**src/rtl/multicycle_ctrl.sv**
```systemverilog
// multicycle_ctrl: control FSM for a multicycle MIPS-style datapath.
// State is registered; all control outputs decode combinationally from
// state, opcode, funct and zero, and are forced low while rst is high.
// Optional feature macro MC_STALL_EN adds a mem_ready input that holds
// FETCH, MEM_RD and MEM_WR until memory is ready.
module multicycle_ctrl #(
    parameter int LW_WAIT = 0
) (
    input  logic       clk,
    input  logic       rst,
    input  logic [5:0] opcode,
    input  logic [5:0] funct,
    input  logic       zero,
`ifdef MC_STALL_EN
    input  logic       mem_ready,
`endif
    output logic       ir_we,
    output logic       pc_we,
    output logic       mem_re,
    output logic       mem_we,
    output logic       reg_we,
    output logic [1:0] pc_src,
    output logic       ext_src,
    output logic [1:0] alu_src_b,
    output logic [1:0] alu_op,
    output logic [1:0] reg_dst,
    output logic [1:0] wb_sel,
    output logic       illegal,
    output logic [3:0] state
);

    typedef enum logic [3:0] {
        FETCH    = 4'd0,
        DECODE   = 4'd1,
        EXEC_R   = 4'd2,
        WB_R     = 4'd3,
        EXEC_I   = 4'd4,
        WB_I     = 4'd5,
        WB_LUI   = 4'd6,
        MEM_ADDR = 4'd7,
        MEM_RD   = 4'd8,
        MEM_WR   = 4'd9,
        WB_MEM   = 4'd10,
        BRANCH   = 4'd11,
        JUMP     = 4'd12,
        JR       = 4'd13
    } st_t;

    localparam logic [3:0] LW_LAST = LW_WAIT[3:0];

    st_t        st;
    logic [3:0] cnt;
    logic       rdy;
    st_t        dec_nxt;
    logic       dec_ill;

`ifdef MC_STALL_EN
    assign rdy = mem_ready;
`else
    assign rdy = 1'b1;
`endif

    // Opcode dispatch out of DECODE; unknown opcodes return to FETCH and flag illegal
    always_comb begin
        dec_nxt = FETCH;
        dec_ill = 1'b0;
        case (opcode)
            6'b000000: dec_nxt = (funct == 6'b001000) ? JR : EXEC_R;
            6'b001000, 6'b001001, 6'b001100,
            6'b001101, 6'b001110: dec_nxt = EXEC_I;
            6'b001111: dec_nxt = WB_LUI;
            6'b100011, 6'b101011: dec_nxt = MEM_ADDR;
            6'b000100, 6'b000101: dec_nxt = BRANCH;
            6'b000010, 6'b000011: dec_nxt = JUMP;
            default: dec_ill = 1'b1;
        endcase
    end

    // State register and MEM_RD dwell counter
    always_ff @(posedge clk) begin
        if (rst) begin
            st  <= FETCH;
            cnt <= 4'd0;
        end else begin
            case (st)
                FETCH:    if (rdy) st <= DECODE;
                DECODE:   st <= dec_nxt;
                EXEC_R:   st <= WB_R;
                EXEC_I:   st <= WB_I;
                MEM_ADDR: begin
                    cnt <= 4'd0;
                    if (opcode == 6'b100011)      st <= MEM_RD;
                    else if (opcode == 6'b101011) st <= MEM_WR;
                    else                          st <= FETCH;
                end
                MEM_RD: begin
                    // counter saturates at the last dwell cycle, then waits for ready
                    if (cnt == LW_LAST) begin
                        if (rdy) st <= WB_MEM;
                    end else begin
                        cnt <= cnt + 4'd1;
                    end
                end
                MEM_WR:   if (rdy) st <= FETCH;
                default:  st <= FETCH;
            endcase
        end
    end

    // Control decode from current state; everything low during reset
    always_comb begin
        ir_we     = 1'b0;
        pc_we     = 1'b0;
        mem_re    = 1'b0;
        mem_we    = 1'b0;
        reg_we    = 1'b0;
        pc_src    = 2'd0;
        ext_src   = 1'b0;
        alu_src_b = 2'd0;
        alu_op    = 2'd0;
        reg_dst   = 2'd0;
        wb_sel    = 2'd0;
        illegal   = 1'b0;
        state     = 4'd0;
        if (!rst) begin
            state = st;
            case (st)
                FETCH: begin
                    mem_re    = 1'b1;
                    ir_we     = rdy;
                    pc_we     = rdy;
                    alu_src_b = 2'd1;
                end
                DECODE: begin
                    alu_src_b = 2'd3;
                    ext_src   = 1'b1;
                    illegal   = dec_ill;
                end
                EXEC_R: alu_op = 2'd2;
                WB_R: begin
                    reg_we  = 1'b1;
                    reg_dst = 2'd1;
                end
                EXEC_I: begin
                    alu_src_b = 2'd2;
                    // add forms sign-extend and add; logic forms zero-extend
                    if (opcode == 6'b001000 || opcode == 6'b001001) begin
                        ext_src = 1'b1;
                    end else begin
                        alu_op = 2'd3;
                    end
                end
                WB_I:   reg_we = 1'b1;
                WB_LUI: begin
                    reg_we = 1'b1;
                    wb_sel = 2'd3;
                end
                MEM_ADDR: begin
                    alu_src_b = 2'd2;
                    ext_src   = 1'b1;
                end
                MEM_RD: mem_re = 1'b1;
                MEM_WR: mem_we = rdy;
                WB_MEM: begin
                    reg_we = 1'b1;
                    wb_sel = 2'd1;
                end
                BRANCH: begin
                    alu_op = 2'd1;
                    pc_src = 2'd1;
                    pc_we  = (opcode == 6'b000100 &&  zero) ||
                             (opcode == 6'b000101 && !zero);
                end
                JUMP: begin
                    pc_we  = 1'b1;
                    pc_src = 2'd2;
                    if (opcode == 6'b000011) begin
                        reg_we  = 1'b1;
                        reg_dst = 2'd2;
                        wb_sel  = 2'd2;
                    end
                end
                JR: begin
                    pc_we  = 1'b1;
                    pc_src = 2'd3;
                end
                default: ;
            endcase
        end
    end

endmodule
```
**config.mk**
```make
export PLATFORM = asap7
export DESIGN_NAME = multicycle_ctrl
export DESIGN_NICKNAME = d
export VERILOG_FILES = /design/src/rtl/multicycle_ctrl.sv
export SDC_FILE = /design/constraint.sdc
export NUM_CORES = 1
export LEC_CHECK = 0
export ABC_AREA = 1
export BUFFER_PORTS_ARGS = -buffer_cell BUFx4_ASAP7_75t_R
export CORE_AREA = 1 1 7.8 8
export CORNER = TC
export CTS_CLUSTER_DIAMETER = 10
export DETAILED_ROUTE_END_ITERATION = 16
export DIE_AREA = 0 0 8.8 9
export GPL_ROUTABILITY_DRIVEN = 0
export SETUP_SLACK_MARGIN = 15.0
export SYNTH_ARGS = -nofsm -noshare
export SYNTH_HDL_FRONTEND = slang
export SYNTH_SLANG_ARGS = --single-unit
export TNS_END_PERCENT = 30
```
**constraint.sdc**
```tcl
# times in ps, capacitances in fF
create_clock -name clk -period 245 [get_ports clk]
set_clock_uncertainty 5 [all_clocks]
set_input_delay 12.25 -clock clk [delete_from_list [all_inputs] [get_ports clk]]
set_output_delay 12.25 -clock clk [all_outputs]
set_load 10 [all_outputs]
```
==> results of run 1 <==
worst min-delay path: cells and delay by family:
kind | cells | cell delay, ps
buf+inv | 1 | 26
compound gates | 2 | 22
state kept, by name, indices dropped and copies added, names as in the netlist:
name  cells
cnt       4
st        4
worst paths after layout:
kind / from / endpoint / slack [ps]
hold reg to reg: cnt[3]$_SDFFE_PP0P_ / cnt[3]$_SDFFE_PP0P_ / 74
setup reg to reg: st[3]$_SDFFE_PP0P_ / cnt[2]$_SDFFE_PP0P_ / -4
setup / recovery: st[2]$_SDFFE_PP0P_ / reg_we / -31
hold / removal: opcode[3] / st[0]$_SDFFE_PP0P_ / 6
placed cells by master (no fill, tap or decap):
| master | netlist | routed |
|---|---|---|
| NOR2x2 | 3 | 5 |
| NAND3x1 | 4 | 4 |
| BUFx4f | 0 | 1 |
| INVx2 | 7 | 9 |
| BUFx4 | 0 | 17 |
| OR4x1 | 1 | 1 |
| INVx4 | 0 | 1 |
| DFFHQNx2 | 0 | 2 |
| AND3x2 | 0 | 1 |
| AO21x1 | 7 | 7 |
| AOI21x1 | 13 | 13 |
| INVx1 | 16 | 14 |
| BUFx2 | 1 | 5 |
| AND3x1 | 8 | 6 |
| BUFx6f | 2 | 24 |
| OAI21x1 | 13 | 13 |
| AND4x1 | 2 | 2 |
| DFFHQNx1 | 8 | 6 |
| AND2x2 | 6 | 4 |
| NAND2x1 | 16 | 15 |
| NOR3x1 | 3 | 3 |
| NAND2x2 | 2 | 3 |
| AND2x4 | 2 | 4 |
| OA211x2 | 1 | 1 |
| NOR2x1 | 23 | 21 |
| BUFx12f | 0 | 1 |
| OA21x2 | 2 | 2 |
| AND3x4 | 0 | 1 |
| OR3x1 | 6 | 6 |
| BUFx3 | 2 | 19 |
what timing repair did:
action | 4_1_cts | 5_1_grt
pin swaps | 12 | 20
hold buffers | 1 | 0
endpoints found under the hold margin | 3 | 0
setup buffers | 7 | 11
setup endpoints to repair | 18 | 24
resized for setup | 37 | 15
logic make-up (layout without fill, tap and decap cells):
family / Yosys count / count (layout)
AO/OA/AOI/OAI: 36 / 36
AND/OR/NAND/NOR: 76 / 76
flip-flops: 8 / 8
buffers and inverters: 29 / 91
layer usage:
metal | GRT usage, % | routed length, um | vias up
M5 | 2.36 | 15 | 0
M6 | 0 | 0 | 0
M7 | 0 | 0 | -
M2 | 11.8 | 140 | 732
M4 | 1.56 | 27 | 19
M1 | - | - | 605
M3 | 12.3 | 189 | 69
report_power, final:
part           total (W)  switching [W]  internal (W)
sequential     0.0000416     0.00000142     0.0000401
combinational  0.0000739      0.0000428     0.0000311
clock          0.0000305      0.0000141     0.0000164
total           0.000146      0.0000583     0.0000876
layout make-up:
cell class / instances / area [sq um]
repair buffers: 63 / 7.35
multi-input cells: 112 / 12.0
flip-flops and latches: 8 / 2.36
clock buffers: 4 / 0.292
fillers: 251 / 20.9
well taps: 50 / 1.46
inverters: 24 / 1.22
through the flow:
stage	setup WS (ps)	hold slack [ps]
final	-31.2	5.84
after global routing	-37.2	7.26
after CTS	-28.9	6.95
after detailed placement	-3.31	33.7
after global placement	-0.259	33.7
after floorplan	-0.556	15.9
==> results_dict.tcl, run 1 <==
set metrics [dict create \
    crit_path_top_delay_cell "DFFHQNx2" \
    drv_cap 0 \
    fin_cells 261 \
    cts_root_buffer "BUFx2" \
    port_buffers 35 \
    drive_gt1_share_pct 47.4 \
    syn_area_sq_um 15.6 \
    drc 0 \
    worstSetupStartpointType "flop" \
    clk_latency_ps 39 \
    io_pins 36 \
    die-area_sq_um 79.2 \
    required_ps 228 \
    fin_crit_sh_pct 113 \
    cts.sinks 8 \
    fmax_ghz 3.62 \
    worst_pin_slew_ps 57.8 \
    crit_fanout 5 \
    total_power_w 0.000146 \
    fin_ws_ps -31.2 \
    final_area_sq_um 24.7 \
    p_per_area_nw_per_um2 5910 \
    finalSetupViolations 15 \
    grt-ovfl-total 0 \
    vdd_ir_drop_max_mv 1.27 \
    htreeDepth 1 \
    cts-buffers-inserted 3 \
    post_drt_wl_per_cell_um 1.43 \
    synth.area.top_cells "DFFHQNx1 15%, NOR2x1 13%, AOI21x1 9.7%, OAI21x1 9.7%, NAND2x1 9.0%" \
    placed_cells 238 \
    drt_wl_total_um 373 \
    synth.distinct_cells 24 \
    syn_nets 164 \
    area_delta_synth_final_pct 57.9 \
    end_kind "output pin" \
    initial_core_util_pct 34.3 \
    path_depth 7 \
    drv_slew 0 \
    dr.pass1.iters 2 \
    clockBufferDepth 2 \
    rsz0062_at_grt "true" \
    num_vias 1425 \
    ys.flop_type "DFFHQNx1" \
    synth_compound_area_share_pct 25.4 \
    syn_area_per_cell_sq_um 0.105 \
    min_path_type "primary input to flop" \
    grt_usage_pct 5.81 \
    worstPathArrival_ps 259 \
    core_sq_um 45.6 \
    cp_slowest_stage_delay_ps 74 \
    yosysWarnings 1 \
    drtIter0Drc 10 \
    ys_seq_elements 8 \
    power.leakage_nw 30.3 \
    placed_area_sq_um 21.2 \
    routed_via_density 5.46 \
    synth_top_area_share_pct 14.9 \
    row_count 25 \
    async_flop_share_pct 0 \
    violations "negative setup slack" \
    reg2regPathDepth 9 \
    final_util_pct 54.2 \
    holdPathStages 3 \
    layout.nets 227 \
    grt_pass1_wl_um 598 \
    layout_min_cycle_time_ps 276 \
    fin_setup_tns_ps -197 \
    postRouteAntennaNets 0 \
    hold_viol 0 \
    crit_type "flop to output pin" \
    synth.top_cells.by_count "23 x NOR2x1, 16 x INVx1, 16 x NAND2x1, 13 x AOI21x1, 13 x OAI21x1" \
    path_buf_inv 2 \
    synthXorXnorAreaFrac_pct 0 \
    diodes 0 \
    die_h_um 9 \
    clk_pin_slew_ps 15 \
    synth_comb_area_leader "simple AND/OR/NAND/NOR gates" \
    status "finished, violations left" \
    yosysSeqAreaShare_pct 14.9 \
    cp_cell_sequence "BUFx6f, NOR2x2, AND4x1, AND2x4, NOR2x2, OAI21x1, BUFx6f" \
    synthAdderAreaFrac_pct 0 \
    cp_top_family "simple AND/OR/NAND/NOR gates" \
    cts_tree "done" \
    dpl.hpwl_um 294 \
    yosys.cell_count.top_type "NOR2x1" \
    synthSimpleGateAreaFrac_pct 48.7 \
    yosys.area.top_type "DFFHQNx1" \
    die_x_um 8.80 \
    slew_headroom_pct 81.9 \
    first_global_vias 1363 \
    grt_start_max_net_pins 11 \
    syn_inst 149 \
]
No activity file was read; power rests on OpenSTA's default activity.
==> run 2: changes to the inputs <==
--- a/config.mk
+++ b/config.mk
@@ -7,6 +7,7 @@
 export LEC_CHECK = 0
 export ABC_AREA = 1
 export BUFFER_PORTS_ARGS = -buffer_cell BUFx4_ASAP7_75t_R
+export CAP_MARGIN = 20
 export CORE_AREA = 1 1 7.8 8
 export CORNER = TC
 export CTS_CLUSTER_DIAMETER = 10
==> constraint.sdc (replaced) <==
# times in ps, capacitances in fF
create_clock -name clk -period 225 [get_ports clk]
set_clock_uncertainty 5 [all_clocks]
set_input_delay 22.5 -clock clk [delete_from_list [all_inputs] [get_ports clk]]
set_output_delay 22.5 -clock clk [all_outputs]
set_load 10 [all_outputs]
==> run 2 against run 1 <==
Net effect: the run still ends with negative setup slack unresolved; register-to-register slack lost 8 ps; cell count is 8.0% higher; combinational power rose by 27%; non-clock buffer count rose by 21; worst setup slack lost 21 ps; cell area grew 11%; die area unchanged; critical path type unchanged; largest power group unchanged.
==> results_dict.tcl, run 2 (synthesis gave the netlist of run 1 again) <==
set metrics [dict create \
    clkPwrFrac_pct 19.2 \
    whs_ps 24.7 \
    die-area_sq_um 79.2 \
    row_count 25 \
    drtIter0Drc 25 \
    layout.nets 248 \
    die_h_um 9 \
    fin_setup_tns_ps -609 \
    clockBufferDepth 2 \
    drv_slew 0 \
    comb_power_share_pct 54.7 \
    area_delta_synth_final_pct 75.1 \
    routedLengthm2_um 143 \
    worst_pin_slew_ps 46.2 \
    rsz0062_at_grt "true" \
    dpl.hpwl_um 337 \
    fmax_ghz 3.60 \
    m4_length_um 23 \
    die_x_um 8.80 \
    vdd_ir_drop_max_mv 1.54 \
    grt_usage_pct 6.50 \
    p_per_area_nw_per_um2 6290 \
    final_util_pct 60.1 \
    hold_viol 0 \
    fin_ws_ps -52.4 \
    wl_m3_um 210 \
    end_kind "output pin" \
    cts-buffers-inserted 3 \
    grt_start_max_net_pins 9 \
    diodes 0 \
    cts.sinks 8 \
    fin_crit_sh_pct 123 \
    nFillCells 271 \
    dr.pass1.iters 2 \
    power.leakage_nw 35.0 \
    cts_tree "done" \
    crit_type "flop to output pin" \
    finalSetupViolations 23 \
    drc 0 \
    final_cell_mix "37 x BUFx3, 27 x BUFx6f, 21 x NOR2x1" \
    required_ps 198 \
    worstSetupStartpointType "flop" \
    final_common_cell "BUFx3" \
    layout_min_cycle_time_ps 277 \
    status "finished, violations left" \
    min_path_type "primary input to flop" \
    drv_cap 0 \
    io_pins 36 \
    num_vias 1499 \
    post_drt_wl_per_cell_um 1.37 \
    worstPathArrival_ps 250 \
    core_sq_um 45.6 \
    crit_fanout 3 \
    first_global_vias 1626 \
    cts_hold_buf 0 \
    reg_top3 "cnt (4), st (4)" \
    p_sw_w 0.0000667 \
    swShare_pct 38.7 \
    slew_headroom_pct 85.6 \
    clk_pin_slew_ps 18 \
    port_buffers 35 \
    cts_root_buffer "BUFx2" \
    postRouteAntennaNets 0 \
    violations "negative setup slack" \
    initial_core_util_pct 34.3 \
    drive_gt1_share_pct 53.4 \
    clk_latency_ps 39 \
    p_seq_share_pct 26.1 \
    pre_cts_ws_ps -20.5 \
    grt-ovfl-total 0 \
    drt_wl_total_um 387 \
    routed_via_density 5.32 \
    p_int_w 0.000105 \
    grt_pass1_wl_um 666 \
    htreeDepth 1 \
]
run 2: changes by cell type in the layout (fill, tap and decap cells not counted), sizes merged:
cell / change
BUF: +21
run 2: timing repair:
| action | in CTS | in global routing |
|---|---|---|
| resized for setup | 47 | 13 |
| setup buffers | 4 | 3 |
| pin swaps | 5 | 5 |
| endpoints found under the setup margin | 26 | 28 |
run 2: routing by layer:
layer	share of wire, %	vias to the layer above	track usage, %
M1	-	645	-
M2	37	782	12.2
M3	54	57	15.3
M4	5.9	15	1.61
M5	2.6	0	2.02
M6	0	0	0
M7	0	-	0
run 2: worst paths after layout:
kind	startpoint	endpoint	slack (ps)	depth (start not counted)
min	rst	cnt[3]$_SDFFE_PP0P_	25	3
max reg2reg	st[2]$_SDFFE_PP0P_	cnt[1]$_SDFFE_PP0P_	-11	9
min reg2reg	cnt[1]$_SDFFE_PP0P_	cnt[1]$_SDFFE_PP0P_	78	3
max	st[2]$_SDFFE_PP0P_	ext_src	-52	7
run 2: area by class of cell:
class / count / area [sq um] / area share (%)
multi-input combinational: 112 / 12.3 / 44.8
clock buffer: 4 / 0.292 / 1.07
sequential: 8 / 2.35 / 8.58
inverter: 24 / 1.30 / 4.74
tap: 50 / 1.46 / 5.33
timing repair buffer: 84 / 9.71 / 35.5
run 2: through the flow:
stage,power (W),instance area (sq um),instances
after global placement,0.000128,24.4,271
after detailed placement,0.000129,24.4,271
after global routing,0.000177,27.4,282
after floorplan,0.0000955,16.1,149
final,0.000172,27.4,282
after CTS,0.000165,26.3,279
run 2: power by group through the flow:
stage | sequential [W] | clock, W | combinational, W
2_1_floorplan | 0.0000468 | 0 | 0.0000487
3_3_place_gp | 0.0000463 | 0 | 0.0000815
3_5_place_dp | 0.0000463 | 0 | 0.0000823
4_1_cts | 0.0000450 | 0.0000332 | 0.0000873
5_1_grt | 0.0000449 | 0.0000355 | 0.0000971
6_report | 0.0000449 | 0.0000330 | 0.0000942
run 2: critical path, cell delays in order, from the launching register on:
cell      delay (ps)
DFFHQNx2          69
BUFx6f            26
NOR2x2            12
BUFx3             20
AOI21x1           11
AO21x2            31
AOI21x1           17
BUFx6f            25
==> run 3: changes to the inputs <==
--- a/config.mk
+++ b/config.mk
@@ -5,14 +5,13 @@
 export SDC_FILE = /design/constraint.sdc
 export NUM_CORES = 1
 export LEC_CHECK = 0
-export ABC_AREA = 1
 export BUFFER_PORTS_ARGS = -buffer_cell BUFx4_ASAP7_75t_R
 export CAP_MARGIN = 20
-export CORE_AREA = 1 1 7.8 8
+export CORE_AREA = 1 1 7.9 8.1
 export CORNER = TC
 export CTS_CLUSTER_DIAMETER = 10
 export DETAILED_ROUTE_END_ITERATION = 16
-export DIE_AREA = 0 0 8.8 9
+export DIE_AREA = 0 0 8.9 9.1
 export GPL_ROUTABILITY_DRIVEN = 0
 export SETUP_SLACK_MARGIN = 15.0
 export SYNTH_ARGS = -nofsm -noshare
==> run 3 against run 2 <==
Net effect: the flow still finishes with violations (negative setup slack); routed wire length grew 16%; synthesized cell count grew 2.0%; cell count shrank 2.1%; register-to-register slack lost 14 ps; sequential share of layout area grew 0.14 points; hold slack lost 8.4 ps.
==> results_dict.tcl, run 3 <==
set metrics [dict create \
    grt_pass1_wl_um 750 \
    p_sw_w 0.0000600 \
    reg_top3 "cnt (4), st (4)" \
    synthSimpleGateAreaFrac_pct 46.7 \
    syn_inst 152 \
    layout.nets 241 \
    fin_setup_tns_ps -661 \
    cts-buffers-inserted 3 \
    drt_wl_total_um 448 \
    worst_pin_slew_ps 51.7 \
    synthAdderAreaFrac_pct 0 \
    area_delta_synth_final_pct 67.5 \
    async_flop_share_pct 0 \
    clockBufferDepth 2 \
    comb_power_share_pct 55.5 \
    fin_crit_sh_pct 123 \
    crit_type "flop to output pin" \
    ys.flop_type "DFFHQNx1" \
    synth.area.top_cells "DFFHQNx1 15%, AND3x1 7.7%, OR4x1 6.4%, NOR2x1 6.0%, OR3x1 6.0%" \
    crit_path_start "st[0]$_SDFFE_PP0P_" \
    syn_nets 167 \
    rr_startpoint "st[1]$_SDFFE_PP0P_" \
    cpMostUsedCell "BUFx6f" \
    violations "negative setup slack" \
    min_path_type "primary input to flop" \
    synth_comb_area_leader "simple AND/OR/NAND/NOR gates" \
    synth_top_area_share_pct 14.6 \
    p_int_w 0.000101 \
    status "finished, violations left" \
    hold_viol 0 \
    yosysSeqAreaShare_pct 14.6 \
    whs_endpoint "cnt[0]$_SDFFE_PP0P_" \
    placed_cells 265 \
    worstSetupStartpointType "flop" \
    htreeDepth 1 \
    yosys.area.top_type "DFFHQNx1" \
    holdPathStages 3 \
    end_kind "output pin" \
    multi_input_area_sq_um 12.4 \
    required_ps 198 \
    hp-start "rst" \
    fin_ws_ps -52.2 \
    clkPwrFrac_pct 17.0 \
    fin_cells 276 \
    io_pins 36 \
    row_count 26 \
    dpl.hpwl_um 356 \
    clk_latency_ps 37 \
    num_vias 1700 \
    layout_min_cycle_time_ps 277 \
    final_common_cell "BUFx3" \
    cp_cell_sequence "BUFx6f, XOR2x2, AND3x1, OR3x1, AO21x2, BUFx6f" \
    fmax_ghz 3.61 \
    vdd_ir_drop_max_mv 1.54 \
    cp_slowest_stage_delay_ps 65 \
    synth.top_cells.by_count "14 x AND3x1, 13 x INVx1, 11 x BUFx2, 11 x NOR2x1, 11 x OR3x1" \
    register_area_sq_um 2.33 \
    regToRegEndpoint "st[1]$_SDFFE_PP0P_" \
    synth_compound_area_share_pct 22.2 \
    synth.distinct_cells 31 \
    whs_ps 16.4 \
    worstPathArrival_ps 250 \
    clk_pin_slew_ps 16 \
    grt_usage_pct 7.19 \
    nFillCells 259 \
    reg2regPathDepth 7 \
    die_h_um 9.10 \
    crit_path_top_delay_cell "DFFHQNx1" \
    p_seq_share_pct 27.6 \
    postRouteAntennaNets 0 \
    p_per_area_nw_per_um2 6010 \
    dr.pass1.iters 3 \
    diodes 0 \
    pre_cts_ws_ps -25.7 \
    cts_hold_buf 0 \
    drtIter0Drc 39 \
    drv_cap 0 \
    finalSetupViolations 20 \
    yosysWarnings 1 \
    power.leakage_nw 33.9 \
    core_sq_um 48.1 \
    syn_area_sq_um 16.0 \
    first_global_vias 1684 \
    drive_gt1_share_pct 57.6 \
    drc 0 \
    yosys.cell_count.top_type "AND3x1" \
    grt-ovfl-total 0 \
    syn_area_per_cell_sq_um 0.105 \
    cts_root_buffer "BUFx2" \
    crit_fanout 4 \
    cts_tree "done" \
    initial_core_util_pct 33.2 \
    rsz0062_at_grt "true" \
    synthXorXnorAreaFrac_pct 5.02 \
    die_x_um 8.90 \
    routed_via_density 6.16 \
    post_drt_wl_per_cell_um 1.62 \
    swShare_pct 37.3 \
    ys_seq_elements 8 \
    slew_headroom_pct 83.8 \
    final_cell_mix "37 x BUFx3, 29 x BUFx6f, 14 x BUFx4" \
    cts.sinks 8 \
    drv_slew 0 \
    total_power_w 0.000161 \
    grt_start_max_net_pins 15 \
    reg2reg_slack_ps -26 \
    die-area_sq_um 81.0 \
    port_buffers 35 \
]
## run 3: power groups by stage
| stage | combinational, W | clock [W] | sequential, W |
|---|---|---|---|
| 4_1_cts | 0.0000868 | 0.0000273 | 0.0000444 |
| 6_report | 0.0000892 | 0.0000273 | 0.0000443 |
| 5_1_grt | 0.0000921 | 0.0000284 | 0.0000444 |
| 3_5_place_dp | 0.0000814 | 0 | 0.0000456 |
| 3_3_place_gp | 0.0000810 | 0 | 0.0000455 |
| 2_1_floorplan | 0.0000550 | 0 | 0.0000453 |
## run 3: worst max-delay path by stage
stage | to | slack [ps] | cells past startpoint
2_1_floorplan | ext_src | -34 | 5
3_3_place_gp | pc_we | -23 | 6
3_5_place_dp | wb_sel[1] | -26 | 6
4_1_cts | wb_sel[1] | -53 | 6
5_1_grt | ir_we | -59 | 6
6_report | reg_we | -52 | 6
## run 3: worst max-delay path, delay by kind of cell (launching register included)
family	cells	cell delay [ps]
flip-flops	1	65
buffers and inverters	2	51
AND/OR/NAND/NOR	2	43
XOR/XNOR	1	29
AO/OA/AOI/OAI	1	25
## run 3: through the flow
| step | util, % | cell area (sq um) |
|---|---|---|
| 6_report | 55.6 | 26.8 |
| 5_1_grt | 55.6 | 26.8 |
| 4_1_cts | 53.9 | 25.9 |
| 3_5_place_dp | 49.8 | 24.0 |
| 3_3_place_gp | 49.8 | 24.0 |
| 2_1_floorplan | - | 16.7 |
## run 3: per-layer routing
metal / vias to the layer above / routed length [um] / global-route usage [%]
M5: 0 / 17 / 2.05
M6: 0 / 0 / 0
M1: 697 / - / -
M7: - / 0 / 0
M4: 25 / 38 / 2.42
M3: 88 / 229 / 15.7
M2: 890 / 162 / 14.4
## run 3: what timing repair did
item	4_1_cts	5_1_grt
setup buffers	4	3
gates cloned	1	0
pin swaps	21	9
resized for setup	49	16
setup endpoints to repair	29	29
## run 3: cells by family (layout without fill, tap and decap cells)
kind of cell / Yosys count / count (layout)
flops: 8 / 8
compound gates: 31 / 31
simple gates: 79 / 79
xor+xnor: 5 / 5
buf+inv: 29 / 101
## run 3: cell type report
class | instances | share of cell area (%)
timing repair buffer | 83 | 35.6
inverter | 15 | 2.83
multi-input combinational | 115 | 46.4
clock buffer | 3 | 0.817
sequential | 8 | 8.71
tap | 52 | 5.66
